**src/rtl/reversible_mux_arbiter_pkg.sv**
```systemverilog
`default_nettype none
// ============================================================================
// Module   : reversible_mux_arbiter_pkg
// Purpose  : Shared constants, FSM state type and Fredkin cell model for the
//            round-robin arbiter in front of the 4:1 Fredkin reversible mux.
// Revision : 1.0 - initial release
// ============================================================================
package reversible_mux_arbiter_pkg;

   localparam int c_num_req = 4;
   localparam int c_sel_w   = 2;

   typedef enum logic [0:0] {
      IDLE = 1'b0,
      XFER = 1'b1
   } state_t;

   // Q output of a Fredkin (controlled-swap) cell: with c=0 the I1 input
   // passes straight through to Q, with c=1 the inputs swap and I2 appears.
   // Only Q is consumed by the mux tree; P and R are the garbage outputs.
   function automatic logic fredkin_q(input logic c, input logic i1, input logic i2);
      return c ? i2 : i1;
   endfunction

endpackage
`default_nettype wire

```
**src/rtl/reversible_mux_arbiter_rr_pick.sv**
```systemverilog
`default_nettype none
// ============================================================================
// Module   : reversible_mux_arbiter_rr_pick
// Purpose  : Combinational round-robin picker. Returns the first set bit of
//            cand scanning ptr, ptr+1, ... modulo 4, plus an any-set flag.
// Revision : 1.0 - initial release
// ============================================================================
module reversible_mux_arbiter_rr_pick
   import reversible_mux_arbiter_pkg::*;
(
   input  logic [c_num_req-1:0] cand,
   input  logic [c_sel_w-1:0]   ptr,
   output logic [c_sel_w-1:0]   pick,
   output logic                 any
);

   logic [c_sel_w-1:0] w_idx;

   // Scan from the farthest offset down so the nearest candidate to ptr wins.
   always_comb begin
      pick  = '0;
      w_idx = '0;
      any   = |cand;
      for (int i = c_num_req - 1; i >= 0; i--) begin
         w_idx = ptr + i[c_sel_w-1:0];
         if (cand[w_idx]) begin
            pick = w_idx;
         end
      end
   end

endmodule
`default_nettype wire

```
**src/rtl/reversible_mux_arbiter.sv**
```systemverilog
`default_nettype none
// ============================================================================
// Module   : reversible_mux_arbiter
// Purpose  : Round-robin arbiter and burst sequencer sharing one 4:1 Fredkin
//            reversible mux between four serial requesters, with a registered
//            valid/ready output stage.
// Revision : 1.0 - initial release
// ============================================================================
module reversible_mux_arbiter
   import reversible_mux_arbiter_pkg::*;
#(
   parameter int MAX_BURST = 8,
   parameter int NUM_REQ   = 4
)(
   input  logic                 clk,
   input  logic                 rst_n,
   input  logic [3:0]           req_i,
   input  logic [3:0]           data_i,
   input  logic [3:0]           last_i,
   input  logic [3:0]           mask_i,
   output logic [3:0]           accept_o,
   output logic [3:0]           gnt_o,
   output logic                 out_valid,
   input  logic                 out_ready,
   output logic                 out_data,
   output logic [c_sel_w-1:0]   out_src,
   output logic                 out_last
);

   // The datapath is a fixed 4:1 tree, so any other requester count is rejected.
   if (NUM_REQ != c_num_req) begin : g_num_req_bad
      $error("reversible_mux_arbiter: NUM_REQ must be 4");
   end
   if (MAX_BURST < 1) begin : g_max_burst_bad
      $error("reversible_mux_arbiter: MAX_BURST must be >= 1");
   end

   localparam int                 c_cnt_w   = (MAX_BURST > 1) ? $clog2(MAX_BURST) : 1;
   localparam logic [c_cnt_w-1:0] c_cnt_cap = c_cnt_w'(MAX_BURST - 1);
   localparam logic [c_cnt_w-1:0] c_cnt_one = c_cnt_w'(1);

   state_t               r_state, w_state_nxt;
   logic [c_sel_w-1:0]   r_ptr, w_ptr_nxt;
   logic [c_sel_w-1:0]   r_sel, w_sel_nxt;
   logic [3:0]           r_gnt, w_gnt_nxt;
   logic [c_cnt_w-1:0]   r_cnt, w_cnt_nxt;

   logic                 r_out_valid, r_out_data, r_out_last;
   logic [c_sel_w-1:0]   r_out_src;

   logic [3:0]           w_cand;
   logic [c_sel_w-1:0]   w_pick;
   logic                 w_any;
   logic                 w_req_g, w_fire, w_last;
   logic                 w_mux_lo, w_mux_hi, w_mux_q;

   assign w_cand = req_i & ~mask_i;

   reversible_mux_arbiter_rr_pick u_rr_pick (
      .cand (w_cand),
      .ptr  (r_ptr),
      .pick (w_pick),
      .any  (w_any)
   );

   // Two-level Fredkin tree: sel[0] steers the in0/in1 and in2/in3 cells,
   // sel[1] steers the final cell whose Q is the mux output.
   assign w_mux_lo = fredkin_q(r_sel[0], data_i[0], data_i[1]);
   assign w_mux_hi = fredkin_q(r_sel[0], data_i[2], data_i[3]);
   assign w_mux_q  = fredkin_q(r_sel[1], w_mux_lo, w_mux_hi);

   // A beat moves when the granted requester has one and the output stage can take it.
   assign w_req_g  = req_i[r_sel];
   assign w_fire   = (r_state == XFER) & w_req_g & (~r_out_valid | out_ready);
   assign w_last   = last_i[r_sel] | (r_cnt == c_cnt_cap);
   assign accept_o = w_fire ? (4'b0001 << r_sel) : 4'b0000;
   assign gnt_o    = r_gnt;

   assign out_valid = r_out_valid;
   assign out_data  = r_out_data;
   assign out_src   = r_out_src;
   assign out_last  = r_out_last;

   // Arbitration state register.
   always_ff @(posedge clk or negedge rst_n) begin
      if (!rst_n) begin
         r_state <= IDLE;
         r_ptr   <= '0;
         r_sel   <= '0;
         r_gnt   <= '0;
         r_cnt   <= '0;
      end else begin
         r_state <= w_state_nxt;
         r_ptr   <= w_ptr_nxt;
         r_sel   <= w_sel_nxt;
         r_gnt   <= w_gnt_nxt;
         r_cnt   <= w_cnt_nxt;
      end
   end

   // Next-state logic: grant from IDLE, release on a last beat or on abandon.
   always_comb begin
      w_state_nxt = r_state;
      w_ptr_nxt   = r_ptr;
      w_sel_nxt   = r_sel;
      w_gnt_nxt   = r_gnt;
      w_cnt_nxt   = r_cnt;
      case (r_state)
         IDLE: begin
            if (w_any) begin
               w_state_nxt = XFER;
               w_gnt_nxt   = 4'b0001 << w_pick;
               w_sel_nxt   = w_pick;
               w_cnt_nxt   = '0;
            end
         end
         XFER: begin
            if ((w_fire && w_last) || !w_req_g) begin
               w_state_nxt = IDLE;
               w_gnt_nxt   = '0;
               w_ptr_nxt   = r_sel + 1'b1;
            end else if (w_fire) begin
               // The cap ends the grant before the counter could wrap.
               w_cnt_nxt = r_cnt + c_cnt_one;
            end
         end
         default: begin
            w_state_nxt = IDLE;
            w_gnt_nxt   = '0;
         end
      endcase
   end

   // Output register: load on fire, drain on ready, hold while stalled.
   always_ff @(posedge clk or negedge rst_n) begin
      if (!rst_n) begin
         r_out_valid <= 1'b0;
         r_out_data  <= 1'b0;
         r_out_src   <= '0;
         r_out_last  <= 1'b0;
      end else if (w_fire) begin
         r_out_valid <= 1'b1;
         r_out_data  <= w_mux_q;
         r_out_src   <= r_sel;
         r_out_last  <= w_last;
      end else if (out_ready) begin
         r_out_valid <= 1'b0;
      end
   end

endmodule
`default_nettype wire

```
**config.mk**
```make
export PLATFORM = asap7
export DESIGN_NAME = reversible_mux_arbiter
export DESIGN_NICKNAME = d
export VERILOG_FILES = /design/src/rtl/reversible_mux_arbiter_pkg.sv /design/src/rtl/reversible_mux_arbiter_rr_pick.sv /design/src/rtl/reversible_mux_arbiter.sv
export SDC_FILE = /design/constraint.sdc
export NUM_CORES = 1
export LEC_CHECK = 0
export ABC_AREA = 1
export BUFFER_PORTS_ARGS = -buffer_cell BUFx2_ASAP7_75t_R
export CAP_MARGIN = 20
export CORE_ASPECT_RATIO = 1.4
export CORE_UTILIZATION = 43
export CORNER = BC
export CTS_BUF_LIST = BUFx4_ASAP7_75t_R
export DETAILED_ROUTE_END_ITERATION = 12
export HOLD_SLACK_MARGIN = 12.0
export PLACE_DENSITY = 0.71
export SYNTH_ARGS = -nofsm -noshare
export SYNTH_HDL_FRONTEND = slang
export SYNTH_SLANG_ARGS = --single-unit
```
**constraint.sdc**
```tcl
# times in ps, capacitances in fF
create_clock -name clk -period 223 [get_ports clk]
set_input_delay 11.15 -clock clk [delete_from_list [all_inputs] [get_ports clk]]
set_output_delay 11.15 -clock clk [all_outputs]
set_load 0.5 [all_outputs]
```
==> impl_metrics.prom, run 1 <==
# TYPE chip_impl_metric gauge
chip_impl_info{name="outcome",value="finished, final reports clean"} 1
chip_impl_info{name="layout.cells.most_common_list",value="BUFx2 (37), INVx1 (30), NAND2x1 (27), OAI21x1 (21), NOR2x1 (19)"} 1
chip_impl_info{name="synthFlopType",value="DFFASRHQNx1"} 1
chip_impl_info{name="hold_path_startpoint",value="data_i[2]"} 1
chip_impl_metric{name="vias",unit=""} 1650
chip_impl_metric{name="synth_area",unit="um^2"} 22.76
chip_impl_metric{name="seq_area_frac_synth",unit="%"} 28.32
chip_impl_metric{name="initial_core_util",unit="%"} 44.56
chip_impl_metric{name="grt_max_degree",unit=""} 18
chip_impl_metric{name="global_route.usage.total",unit="%"} 6.375
chip_impl_metric{name="fraction_of_layout_cells_with_a_size_suffix_above_1",unit="%"} 33.47
chip_impl_metric{name="cts.sink_count",unit=""} 17
chip_impl_metric{name="p_per_area",unit="mW/mm^2"} 40080
chip_impl_metric{name="synth.ff_latch_count",unit=""} 17
chip_impl_metric{name="r2r.worst_path.cells",unit=""} 11
chip_impl_metric{name="die-area",unit="um^2"} 86.43
chip_impl_metric{name="port_buffers",unit=""} 31
chip_impl_info{name="clk_root_buffer_cell",value="BUFx4"} 1
chip_impl_metric{name="floorplan.die.height",unit="um"} 10.61
chip_impl_metric{name="worstSkewPairLatency",unit="ps"} 39
chip_impl_metric{name="detail_route.wl_per_cell",unit="um"} 1.313
chip_impl_metric{name="p_leak",unit="nW"} 14.68
chip_impl_info{name="startpoint_type",value="register"} 1
chip_impl_metric{name="ir_drop",unit="mV"} 6.176
chip_impl_metric{name="filler_cell_count",unit=""} 309
chip_impl_info{name="hold_path_class",value="in -> reg"} 1
chip_impl_metric{name="critPathMaxFanout",unit=""} 10
chip_impl_info{name="synth_area_leaders",value="DFFASRHQNx1 (28%), OAI21x1 (11%), NAND2x1 (10%), NOR2x1 (7.3%), AOI21x1 (7.2%)"} 1
chip_impl_metric{name="netlist_instances",unit=""} 188
chip_impl_metric{name="number_of_remaining_drc_errors",unit=""} 0
chip_impl_metric{name="io_pins",unit=""} 32
chip_impl_metric{name="critPathMaxStageDelay",unit="ps"} 43
chip_impl_metric{name="syn2layout_area_growth",unit="%"} 25.88
chip_impl_info{name="slowest_cp_cell",value="DFFASRHQNx1"} 1
chip_impl_metric{name="postPlaceCellArea",unit="um^2"} 27.38
chip_impl_metric{name="buffer_and_inverter_count_on_the_worst_path",unit=""} 4
chip_impl_metric{name="final-setup-viol-count",unit=""} 0
chip_impl_metric{name="grt_pass1_vias",unit=""} 1651
chip_impl_metric{name="cell_area_after_layout",unit="um^2"} 28.65
chip_impl_metric{name="fp.dieW",unit="um"} 8.148
chip_impl_metric{name="layout.core_utilization",unit="%"} 56.09
chip_impl_info{name="leading_cell_type_in_the_layout_fill_and_taps_excluded",value="BUFx2"} 1
chip_impl_info{name="worstReg2RegStart",value="r_sel[0]"} 1
chip_impl_info{name="worstSetupStartpoint",value="r_sel[0]"} 1
chip_impl_metric{name="worst_slew_pin_slew",unit="ps"} 56.25
chip_impl_metric{name="antenna_left",unit=""} 0
chip_impl_metric{name="drt-initial-drc-count",unit=""} 23
chip_impl_metric{name="grt_pass1_wl",unit="um"} 708
chip_impl_metric{name="clock.fmax",unit="GHz"} 4.673
chip_impl_metric{name="timing.slew.headroom",unit="%"} 82.42
chip_impl_metric{name="data_required_time_of_the_worst_path",unit="ps"} 212
chip_impl_metric{name="syn_avg_cell_area",unit="um^2"} 0.1211
chip_impl_metric{name="cap_violations",unit=""} 0
chip_impl_metric{name="cts-buffers-inserted",unit=""} 3
chip_impl_metric{name="fin_crit",unit="ps"} 214.0
chip_impl_metric{name="layoutNonFillerInstCount",unit=""} 313
chip_impl_metric{name="setup_tns",unit="ps"} 0
chip_impl_metric{name="grt_overflow",unit=""} 0
chip_impl_metric{name="finalMaxSlewViolations",unit=""} 0
chip_impl_metric{name="async_flop_share",unit="%"} 100.0
chip_impl_metric{name="yosysUniqueCellTypes",unit=""} 28
chip_impl_info{name="criticalPathCategory",value="reg -> out"} 1
chip_impl_metric{name="antennaDiodeCount",unit=""} 0
chip_impl_metric{name="num_rows",unit=""} 31
chip_impl_metric{name="drt_total_wl",unit="um"} 411
chip_impl_info{name="critical_path.endpoint_type",value="output pin"} 1
chip_impl_metric{name="nNetsFinal",unit=""} 271
chip_impl_metric{name="arrival_time_at_the_worst_endpoint",unit="ps"} 203
chip_impl_metric{name="dp_cells",unit=""} 298
chip_impl_info{name="netlist.top_cell.by_area",value="DFFASRHQNx1"} 1
chip_impl_metric{name="clk_pin_slew_worst_paths",unit="ps"} 16
chip_impl_metric{name="synth_top_area_share",unit="%"} 28.32
chip_impl_info{name="critical_path.cell_chain",value="BUFx6f > INVx6 > NAND2x1 > AOI21x1 > OAI21x1 > NOR2x2 > BUFx3 > AND3x1 > BUFx2"} 1
chip_impl_info{name="tritoncts_clock_tree",value="built"} 1
chip_impl_metric{name="place.detailed.hpwl",unit="um"} 347.8
chip_impl_metric{name="max-clock-path-buffers",unit=""} 2
chip_impl_metric{name="ys_warn_count",unit=""} 1
chip_impl_metric{name="first_pass_iters",unit=""} 2
chip_impl_metric{name="design.core.area",unit="um^2"} 51.07
chip_impl_metric{name="h-tree-depth",unit=""} 1
chip_impl_metric{name="finalWeightedCongestion",unit=""} 0.5057
chip_impl_info{name="crit_family",value="buffers and inverters"} 1
chip_impl_metric{name="worst_clock_skew",unit="ps"} 1.905
chip_impl_metric{name="mean_number_of_vias_per_cell",unit=""} 5.272
chip_impl_metric{name="holdPathStages",unit=""} 4
chip_impl_metric{name="final-hold-violation-count",unit=""} 0
chip_impl_metric{name="layout_worst_path_cycle_share",unit="%"} 95.97
chip_impl_metric{name="postCtsResizedCells",unit=""} 0
chip_impl_metric{name="path_depth",unit=""} 9
==> synth_stat cells (all sizes together), types with 4 or more instances <==
cell and n:
BUF 5, AND3 6, AOI21 14, NOR2 21, INV 36, NAND2 34
AND2 7, DFFASRHQN 17, OAI21 21, AO21 11, OA21 4
==> repair_timing <==
action,in CTS,in global routing
cloned,0,0
setup buffers,1,4
pin swaps,0,1
hold endpoints to repair,18,0
hold buffers,6,0
endpoints found under the setup margin,2,2
==> area by class of cell <==
cell class                      count  area, um^2  area share (%)
Clock buffer                        3      0.3062           1.069
Clock inverter                      1     0.08748          0.3053
Inverter                           36       1.808           6.310
Multi-Input combinational cell    129       13.68           47.74
Sequential cell                    17       6.444           22.49
Tap cell                           62       1.808           6.310
Tie cell                           17      0.7436           2.595
Timing Repair Buffer               48       3.776           13.18
==> metal layers <==
layer / GRT usage [%] / routed length, um / up-vias
M3: 13.73 / 221 / 54
M5: 2.846 / 19 / 0
M6: 0 / 0 / 0
M1: - / - / 699
M7: 0 / 0 / -
M2: 13.30 / 146 / 880
M4: 1.050 / 24 / 17
==> final timing paths <==
path | endpoint | slack [ps]
hold reg to reg | r_cnt[2] | 43
setup reg to reg | r_cnt[0] | 18
setup / recovery | accept_o[0] | 9
min in group asynchronous | r_cnt[1] | 23
hold / removal | out_data | 16
max in group asynchronous | r_sel[0] | 186
==> report_power, final <==
| group | total (mW) | internal [mW] | switching, mW | leakage, nW |
|---|---|---|---|---|
| Combinational | 0.849 | 0.344 | 0.505 | 12.5 |
| Sequential | 0.223 | 0.181 | 0.0414 | 1.90 |
| Clock | 0.0761 | 0.0351 | 0.0410 | 0.294 |
| Total | 1.15 | 0.560 | 0.588 | 14.7 |
==> metrics by stage <==
step                      hold slack, ps  total power [mW]  worst slack [ps]
after floorplan                   -5.754            0.9563             20.10
after global placement             18.80             1.046             21.81
after detailed placement           18.64             1.050             19.06
after CTS                          15.91             1.138             3.030
after global routing               16.32             1.201           -0.5987
final                              16.13             1.148             8.997
==> logic make-up (layout without fill, tap and decap cells) <==
| group | Yosys count | after routing | share of synthesized area [%] |
|---|---|---|---|
| AO/OA/AOI/OAI | 54 | 54 | 26.71 |
| XOR/XNOR | 3 | 3 | 2.114 |
| buffers and inverters | 41 | 88 | 11.40 |
| flip-flops | 17 | 17 | 28.32 |
| other | 1 | 17 | 0.1922 |
| AND/OR/NAND/NOR | 72 | 72 | 31.26 |
==> tightest hold or removal path: cells and delay by family <==
family | cells | cell delay [ps]
compound gates | 1 | 14
buf+inv | 1 | 11
simple gates | 2 | 31
==> state kept, by name (all words and copies together) (netlist names) <==
signal     count
out_src        2
r_cnt          3
r_state        1
out_last       1
out_data       1
gnt_o          4
out_valid      1
r_ptr          2
r_sel          2
(Power assumes the default switching activity.)
==> run 2, diff against run 1 <==
Settings changed: CORE_ASPECT_RATIO 1.4 to 0.9.
==> impl_metrics.prom, run 2 (synthesized netlist as in run 1, its figures left out) <==
# TYPE chip_impl_metric gauge
chip_impl_info{name="tritoncts_clock_tree",value="built"} 1
chip_impl_metric{name="num_rows",unit=""} 25
chip_impl_metric{name="largest_register_ffs",unit=""} 4
chip_impl_metric{name="critPathMaxFanout",unit=""} 10
chip_impl_metric{name="cts.sink_count",unit=""} 17
chip_impl_metric{name="postCtsResizedCells",unit=""} 0
chip_impl_metric{name="h-tree-depth",unit=""} 1
chip_impl_metric{name="design.core.area",unit="um^2"} 51.39
chip_impl_metric{name="detail_route.wl_per_cell",unit="um"} 1.431
chip_impl_metric{name="data_required_time_of_the_worst_path",unit="ps"} 212
chip_impl_metric{name="mean_number_of_vias_per_cell",unit=""} 5.615
chip_impl_info{name="outcome",value="finished, final reports clean"} 1
chip_impl_metric{name="final-hold-violation-count",unit=""} 0
chip_impl_metric{name="reg2reg_slack",unit="ps"} 12
chip_impl_info{name="clk_root_buffer_cell",value="BUFx4"} 1
chip_impl_metric{name="floorplan.die.height",unit="um"} 8.901
chip_impl_metric{name="grt_max_degree",unit=""} 18
chip_impl_info{name="slowest_cp_cell",value="DFFASRHQNx1"} 1
chip_impl_info{name="rsz0062_at_grt",value="false"} 1
chip_impl_metric{name="arrival_time_at_the_worst_endpoint",unit="ps"} 203
chip_impl_metric{name="nNetsFinal",unit=""} 269
chip_impl_metric{name="vias",unit=""} 1679
chip_impl_info{name="worstReg2RegStart",value="r_sel[0]"} 1
chip_impl_metric{name="worstSkewPairLatency",unit="ps"} 38
chip_impl_metric{name="die-area",unit="um^2"} 86.05
chip_impl_metric{name="fraction_of_layout_cells_with_a_size_suffix_above_1",unit="%"} 32.93
chip_impl_metric{name="report.power.total",unit="mW"} 1.138
chip_impl_info{name="critical_path.cell_chain",value="BUFx6f > INVx6 > NAND2x1 > AOI21x1 > OAI21x1 > NOR2x2 > AND3x1 > BUFx2"} 1
chip_impl_metric{name="global_route.usage.total",unit="%"} 6.901
chip_impl_info{name="layout.cells.most_common_list",value="BUFx2 (36), INVx1 (30), NAND2x1 (27), OAI21x1 (21), NOR2x1 (19)"} 1
chip_impl_metric{name="p_per_area",unit="mW/mm^2"} 40470
chip_impl_metric{name="max-clock-path-buffers",unit=""} 2
chip_impl_metric{name="first_pass_iters",unit=""} 2
chip_impl_metric{name="drt-initial-drc-count",unit=""} 23
chip_impl_metric{name="fin_crit",unit="ps"} 213.8
chip_impl_metric{name="place.detailed.hpwl",unit="um"} 356.6
chip_impl_metric{name="io_pins",unit=""} 32
chip_impl_metric{name="antenna_left",unit=""} 0
chip_impl_metric{name="final-setup-viol-count",unit=""} 0
chip_impl_metric{name="finalMaxSlewViolations",unit=""} 0
chip_impl_metric{name="ir_drop",unit="mV"} 7.132
chip_impl_info{name="worstReg2RegEnd",value="r_ptr[1]"} 1
chip_impl_info{name="hold-path-endpoint",value="out_valid"} 1
chip_impl_metric{name="antennaDiodeCount",unit=""} 0
chip_impl_info{name="critical_path.endpoint_type",value="output pin"} 1
chip_impl_info{name="hold_path_startpoint",value="req_i[3]"} 1
chip_impl_metric{name="holdPathStages",unit=""} 5
chip_impl_metric{name="worst_slew_pin_slew",unit="ps"} 59.68
chip_impl_info{name="criticalPathCategory",value="reg -> out"} 1
chip_impl_metric{name="buffer_and_inverter_count_on_the_worst_path",unit=""} 3
chip_impl_metric{name="finalWeightedCongestion",unit=""} 0.5209
chip_impl_metric{name="r2r.worst_path.cells",unit=""} 11
chip_impl_metric{name="setup_tns",unit="ps"} 0
chip_impl_metric{name="fp.dieW",unit="um"} 9.668
chip_impl_metric{name="initial_core_util",unit="%"} 44.28
chip_impl_info{name="worstSetupStartpoint",value="r_sel[0]"} 1
chip_impl_metric{name="clk_pin_slew_worst_paths",unit="ps"} 16
chip_impl_metric{name="clock.fmax",unit="GHz"} 4.678
chip_impl_metric{name="port_buffers",unit=""} 31
chip_impl_info{name="hold_path_class",value="in -> reg"} 1
chip_impl_metric{name="p_leak",unit="nW"} 14.49
chip_impl_metric{name="worst_clock_skew",unit="ps"} 1.875
chip_impl_metric{name="syn2layout_area_growth",unit="%"} 23.51
chip_impl_metric{name="cap_violations",unit=""} 0
chip_impl_metric{name="timing.slew.headroom",unit="%"} 81.35
chip_impl_metric{name="grt_pass1_wl",unit="um"} 748
chip_impl_metric{name="cts-buffers-inserted",unit=""} 3
chip_impl_metric{name="drt_total_wl",unit="um"} 428
chip_impl_metric{name="grt_overflow",unit=""} 0
chip_impl_metric{name="layout_worst_path_cycle_share",unit="%"} 95.86
chip_impl_info{name="leading_cell_type_in_the_layout_fill_and_taps_excluded",value="BUFx2"} 1
chip_impl_metric{name="critPathMaxStageDelay",unit="ps"} 43
chip_impl_info{name="crit_family",value="simple AND/OR/NAND/NOR gates"} 1
chip_impl_metric{name="grt_pass1_vias",unit=""} 1695
chip_impl_metric{name="number_of_remaining_drc_errors",unit=""} 0
chip_impl_info{name="startpoint_type",value="register"} 1
==> run 2: changes by cell type in the layout (fill, tap and decap cells not counted), sizes merged <==
cell	previous run	this run
BUF	51	49
==> run 2: how the worst max path moves through the flow <==
stage,endpoint,slack (ps),cells past startpoint
floorplan,r_cnt[0],20,9
global placement,gnt_o[1],20,9
global route,accept_o[0],1,8
finish,accept_o[0],9,8
detailed placement,gnt_o[3],21,9
CTS,accept_o[0],10,8
==> run 2: area by class of cell <==
| class | instances | area, um^2 |
|---|---|---|
| Timing Repair Buffer | 46 | 3.616 |
| Clock inverter | 1 | 0.05832 |
| Inverter | 36 | 1.808 |
| Multi-Input combinational cell | 129 | 13.68 |
| Tap cell | 50 | 1.458 |
| Clock buffer | 3 | 0.3062 |
| Fill cell | 306 | 23.28 |
| Tie cell | 17 | 0.7436 |
| Sequential cell | 17 | 6.444 |
==> run 2: timing repair <==
| item | CTS | global route |
|---|---|---|
| pin swaps | 1 | 1 |
| endpoints found under the setup margin | 2 | 1 |
| hold buffers | 5 | 0 |
| hold endpoints to repair | 19 | 0 |
| setup buffers | 2 | 3 |
==> run 2: power breakdown <==
part | switching [mW] | total [mW] | internal (mW)
logic | 0.506 | 0.843 | 0.336
registers | 0.0408 | 0.222 | 0.182
clock network | 0.0391 | 0.0729 | 0.0338
total | 0.586 | 1.14 | 0.552
==> run 2: routing by layer <==
metal	vias to the layer above	wire length [um]	track usage, %	share of wire [%]
M7	-	0	0	0
M5	0	11	1.824	2.6
M3	76	195	12.54	46
M2	893	176	16.93	41
M6	0	0	0	0
M1	695	-	-	-
M4	15	44	2.365	10
==> run 2: worst reg2reg max path: stages, from the launching register on <==
cell and delay [ps]:
DFFASRHQNx1 43, BUFx6f 18, INVx6 14, NAND2x1 11, AOI21x1 9, OAI21x1 17
NOR2x2 19, BUFx6f 17, NAND2x2 8, AOI21x1 17, NOR2x1 11, AO21x2 13
==> run 2: metrics by stage <==
step	setup slack [ps]	utilization (%)	hold slack, ps	cell area, um^2	instances
2_1_floorplan	20.10	-	-5.754	23.46	204
3_3_place_gp	19.71	52.48	18.80	26.97	286
4_1_cts	9.767	54.18	12.20	27.85	296
6_report	9.233	54.70	11.76	28.11	299
5_1_grt	1.175	54.70	13.38	28.11	299
3_5_place_dp	20.92	52.48	19.06	26.97	286
==> run 3, diff against run 2 <==
Settings changed: CORE_UTILIZATION 43 to 40, CTS_BUF_LIST BUFx4_ASAP7_75t_R to default, PLACE_DENSITY 0.71 to 0.67.
==> impl_metrics.prom, run 3 (synthesized netlist as in run 1, its figures left out) <==
# TYPE chip_impl_metric gauge
chip_impl_info{name="tritoncts_clock_tree",value="built"} 1
chip_impl_metric{name="grt_overflow",unit=""} 0
chip_impl_info{name="hold_path_class",value="in -> async"} 1
chip_impl_metric{name="clk_pin_slew_worst_paths",unit="ps"} 21
chip_impl_metric{name="finalWeightedCongestion",unit=""} 0.5135
chip_impl_info{name="outcome",value="finished, final reports clean"} 1
chip_impl_metric{name="fraction_of_layout_cells_with_a_size_suffix_above_1",unit="%"} 32.11
chip_impl_metric{name="num_rows",unit=""} 26
chip_impl_metric{name="cap_violations",unit=""} 0
chip_impl_metric{name="fin_hold_ws",unit="ps"} 16.80
chip_impl_metric{name="layout_worst_path_cycle_share",unit="%"} 95.80
chip_impl_metric{name="report.power.total",unit="mW"} 1.111
chip_impl_metric{name="worst_slew_pin_slew",unit="ps"} 55.92
chip_impl_metric{name="io_pins",unit=""} 32
chip_impl_metric{name="number_of_remaining_drc_errors",unit=""} 0
chip_impl_info{name="layout.cells.most_common_list",value="BUFx2 (39), INVx1 (30), NAND2x1 (27), OAI21x1 (21), NOR2x1 (19)"} 1
chip_impl_metric{name="ff_latch_area",unit="um^2"} 6.444
chip_impl_metric{name="drt-m2-wl",unit="um"} 183
chip_impl_metric{name="port_buffers",unit=""} 31
chip_impl_metric{name="layoutNonFillerInstCount",unit=""} 298
chip_impl_metric{name="antennaDiodeCount",unit=""} 0
chip_impl_metric{name="floorplan.die.height",unit="um"} 9.156
chip_impl_metric{name="final-setup-viol-count",unit=""} 0
chip_impl_metric{name="grt_pass1_wl",unit="um"} 701
chip_impl_info{name="startpoint_type",value="register"} 1
chip_impl_metric{name="final-hold-violation-count",unit=""} 0
chip_impl_metric{name="timing.slew.headroom",unit="%"} 82.52
chip_impl_metric{name="cts.sink_count",unit=""} 17
chip_impl_metric{name="filler_cell_count",unit=""} 321
chip_impl_metric{name="place.detailed.hpwl",unit="um"} 344.3
chip_impl_metric{name="first_pass_iters",unit=""} 2
chip_impl_metric{name="largest_register_ffs",unit=""} 4
chip_impl_metric{name="cell_area_after_layout",unit="um^2"} 27.85
chip_impl_metric{name="gr-usage-m4",unit="%"} 1.883
chip_impl_info{name="worstReg2RegStart",value="r_sel[0]"} 1
chip_impl_info{name="most_congested_layer_reported_by_global_routing",value="M2"} 1
chip_impl_metric{name="vias",unit=""} 1613
chip_impl_metric{name="reg2reg_slack",unit="ps"} 15
chip_impl_metric{name="postCtsResizedCells",unit=""} 0
chip_impl_metric{name="finalMaxSlewViolations",unit=""} 0
chip_impl_metric{name="detail_route.wl_per_cell",unit="um"} 1.329
chip_impl_metric{name="p_leak",unit="nW"} 14.20
chip_impl_metric{name="use_m3",unit="%"} 9.736
chip_impl_metric{name="data_required_time_of_the_worst_path",unit="ps"} 212
chip_impl_metric{name="max-clock-path-buffers",unit=""} 2
chip_impl_metric{name="wl_m3",unit="um"} 166
chip_impl_metric{name="layout.core_utilization",unit="%"} 50.32
chip_impl_metric{name="drt-initial-drc-count",unit=""} 41
chip_impl_metric{name="arrival_time_at_the_worst_endpoint",unit="ps"} 202
chip_impl_metric{name="multi_input_comb_area",unit="um^2"} 13.68
chip_impl_metric{name="mean_number_of_vias_per_cell",unit=""} 5.413
chip_impl_metric{name="worstSkewPairLatency",unit="ps"} 32
chip_impl_info{name="clk_root_buffer_cell",value="BUFx2"} 1
chip_impl_metric{name="ir_drop",unit="mV"} 6.459
chip_impl_metric{name="postPlaceCellArea",unit="um^2"} 27.09
chip_impl_metric{name="cts-buffers-inserted",unit=""} 3
chip_impl_metric{name="initial_core_util",unit="%"} 41.12
chip_impl_info{name="timing.critical_path.to",value="accept_o[0]"} 1
chip_impl_metric{name="grt_max_degree",unit=""} 18
chip_impl_metric{name="fin_ws",unit="ps"} 9.357
chip_impl_metric{name="grt_pass1_vias",unit=""} 1586
chip_impl_metric{name="drt_total_wl",unit="um"} 396
chip_impl_metric{name="die-area",unit="um^2"} 91.11
chip_impl_metric{name="design.core.area",unit="um^2"} 55.35
chip_impl_metric{name="dp_cells",unit=""} 288
chip_impl_metric{name="clock.fmax",unit="GHz"} 4.681
chip_impl_metric{name="antenna_left",unit=""} 0
chip_impl_metric{name="pre_cts_slack",unit="ps"} 16.79
chip_impl_metric{name="fin_crit",unit="ps"} 213.6
chip_impl_metric{name="critPathMaxFanout",unit=""} 11
chip_impl_metric{name="p_per_area",unit="mW/mm^2"} 39890
chip_impl_info{name="worstSetupStartpoint",value="r_sel[0]"} 1
chip_impl_metric{name="r2r.worst_path.cells",unit=""} 10
chip_impl_metric{name="nNetsFinal",unit=""} 266
chip_impl_info{name="criticalPathCategory",value="reg -> out"} 1
chip_impl_metric{name="h-tree-depth",unit=""} 1
chip_impl_metric{name="setup_tns",unit="ps"} 0
chip_impl_info{name="critical_path.endpoint_type",value="output pin"} 1
chip_impl_metric{name="worst_clock_skew",unit="ps"} 2.304
chip_impl_info{name="leading_cell_type_in_the_layout_fill_and_taps_excluded",value="BUFx2"} 1
chip_impl_metric{name="syn2layout_area_growth",unit="%"} 22.36
chip_impl_metric{name="m4_length",unit="um"} 36
chip_impl_info{name="rsz0062_at_grt",value="false"} 1
chip_impl_metric{name="global_route.usage.total",unit="%"} 5.779
chip_impl_metric{name="m2_usage",unit="%"} 15.15
chip_impl_metric{name="fp.dieW",unit="um"} 9.951
chip_impl_info{name="worstReg2RegEnd",value="r_cnt[0]"} 1
-- run 3: power breakdown --
group	internal [mW]	switching [mW]	total (mW)
registers	0.181	0.0420	0.223
logic	0.330	0.499	0.829
clock network	0.0240	0.0350	0.0590
-- run 3: area by class of cell --
class / instances / area share (%)
clock buffer: 4 / 1.047
inverter: 36 / 6.492
multi-input combinational: 129 / 49.11
sequential: 17 / 23.14
tap: 52 / 5.445
tie: 17 / 2.670
timing repair buffer: 43 / 12.09
-- run 3: repair_timing --
action / in CTS / in global routing
setup buffers: 2 / 1
endpoints found under the setup margin: 2 / 1
pin swaps: 1 / 0
hold endpoints to repair: 18 / 0
hold buffers: 4 / 0
-- run 3: routing by layer --
layer  up-vias  share of wire [%]
M1         689                  -
M3          68                 42
M4           9                9.1
M7           -                  0
M2         847                 46
M5           0                2.3
M6           0                  0
-- run 3: worst max-delay path, stage by stage (launching register included) --
cell and delay, ps:
DFFASRHQNx1 48, BUFx6f 22, INVx6 11, NAND2x1 9, AOI21x1 10, OAI21x1 14, NOR2x2 19, AND3x1 22
BUFx2 13
-- run 3: worst min path at each step --
stage / end / slack (ps) / depth (start not counted)
2_1_floorplan: gnt_o[0] / -6 / 0
3_3_place_gp: out_src[1] / 18 / 1
3_5_place_dp: r_cnt[1] / 19 / 1
4_1_cts: out_valid / 16 / 5
5_1_grt: out_valid / 17 / 5
6_report: out_data / 17 / 4
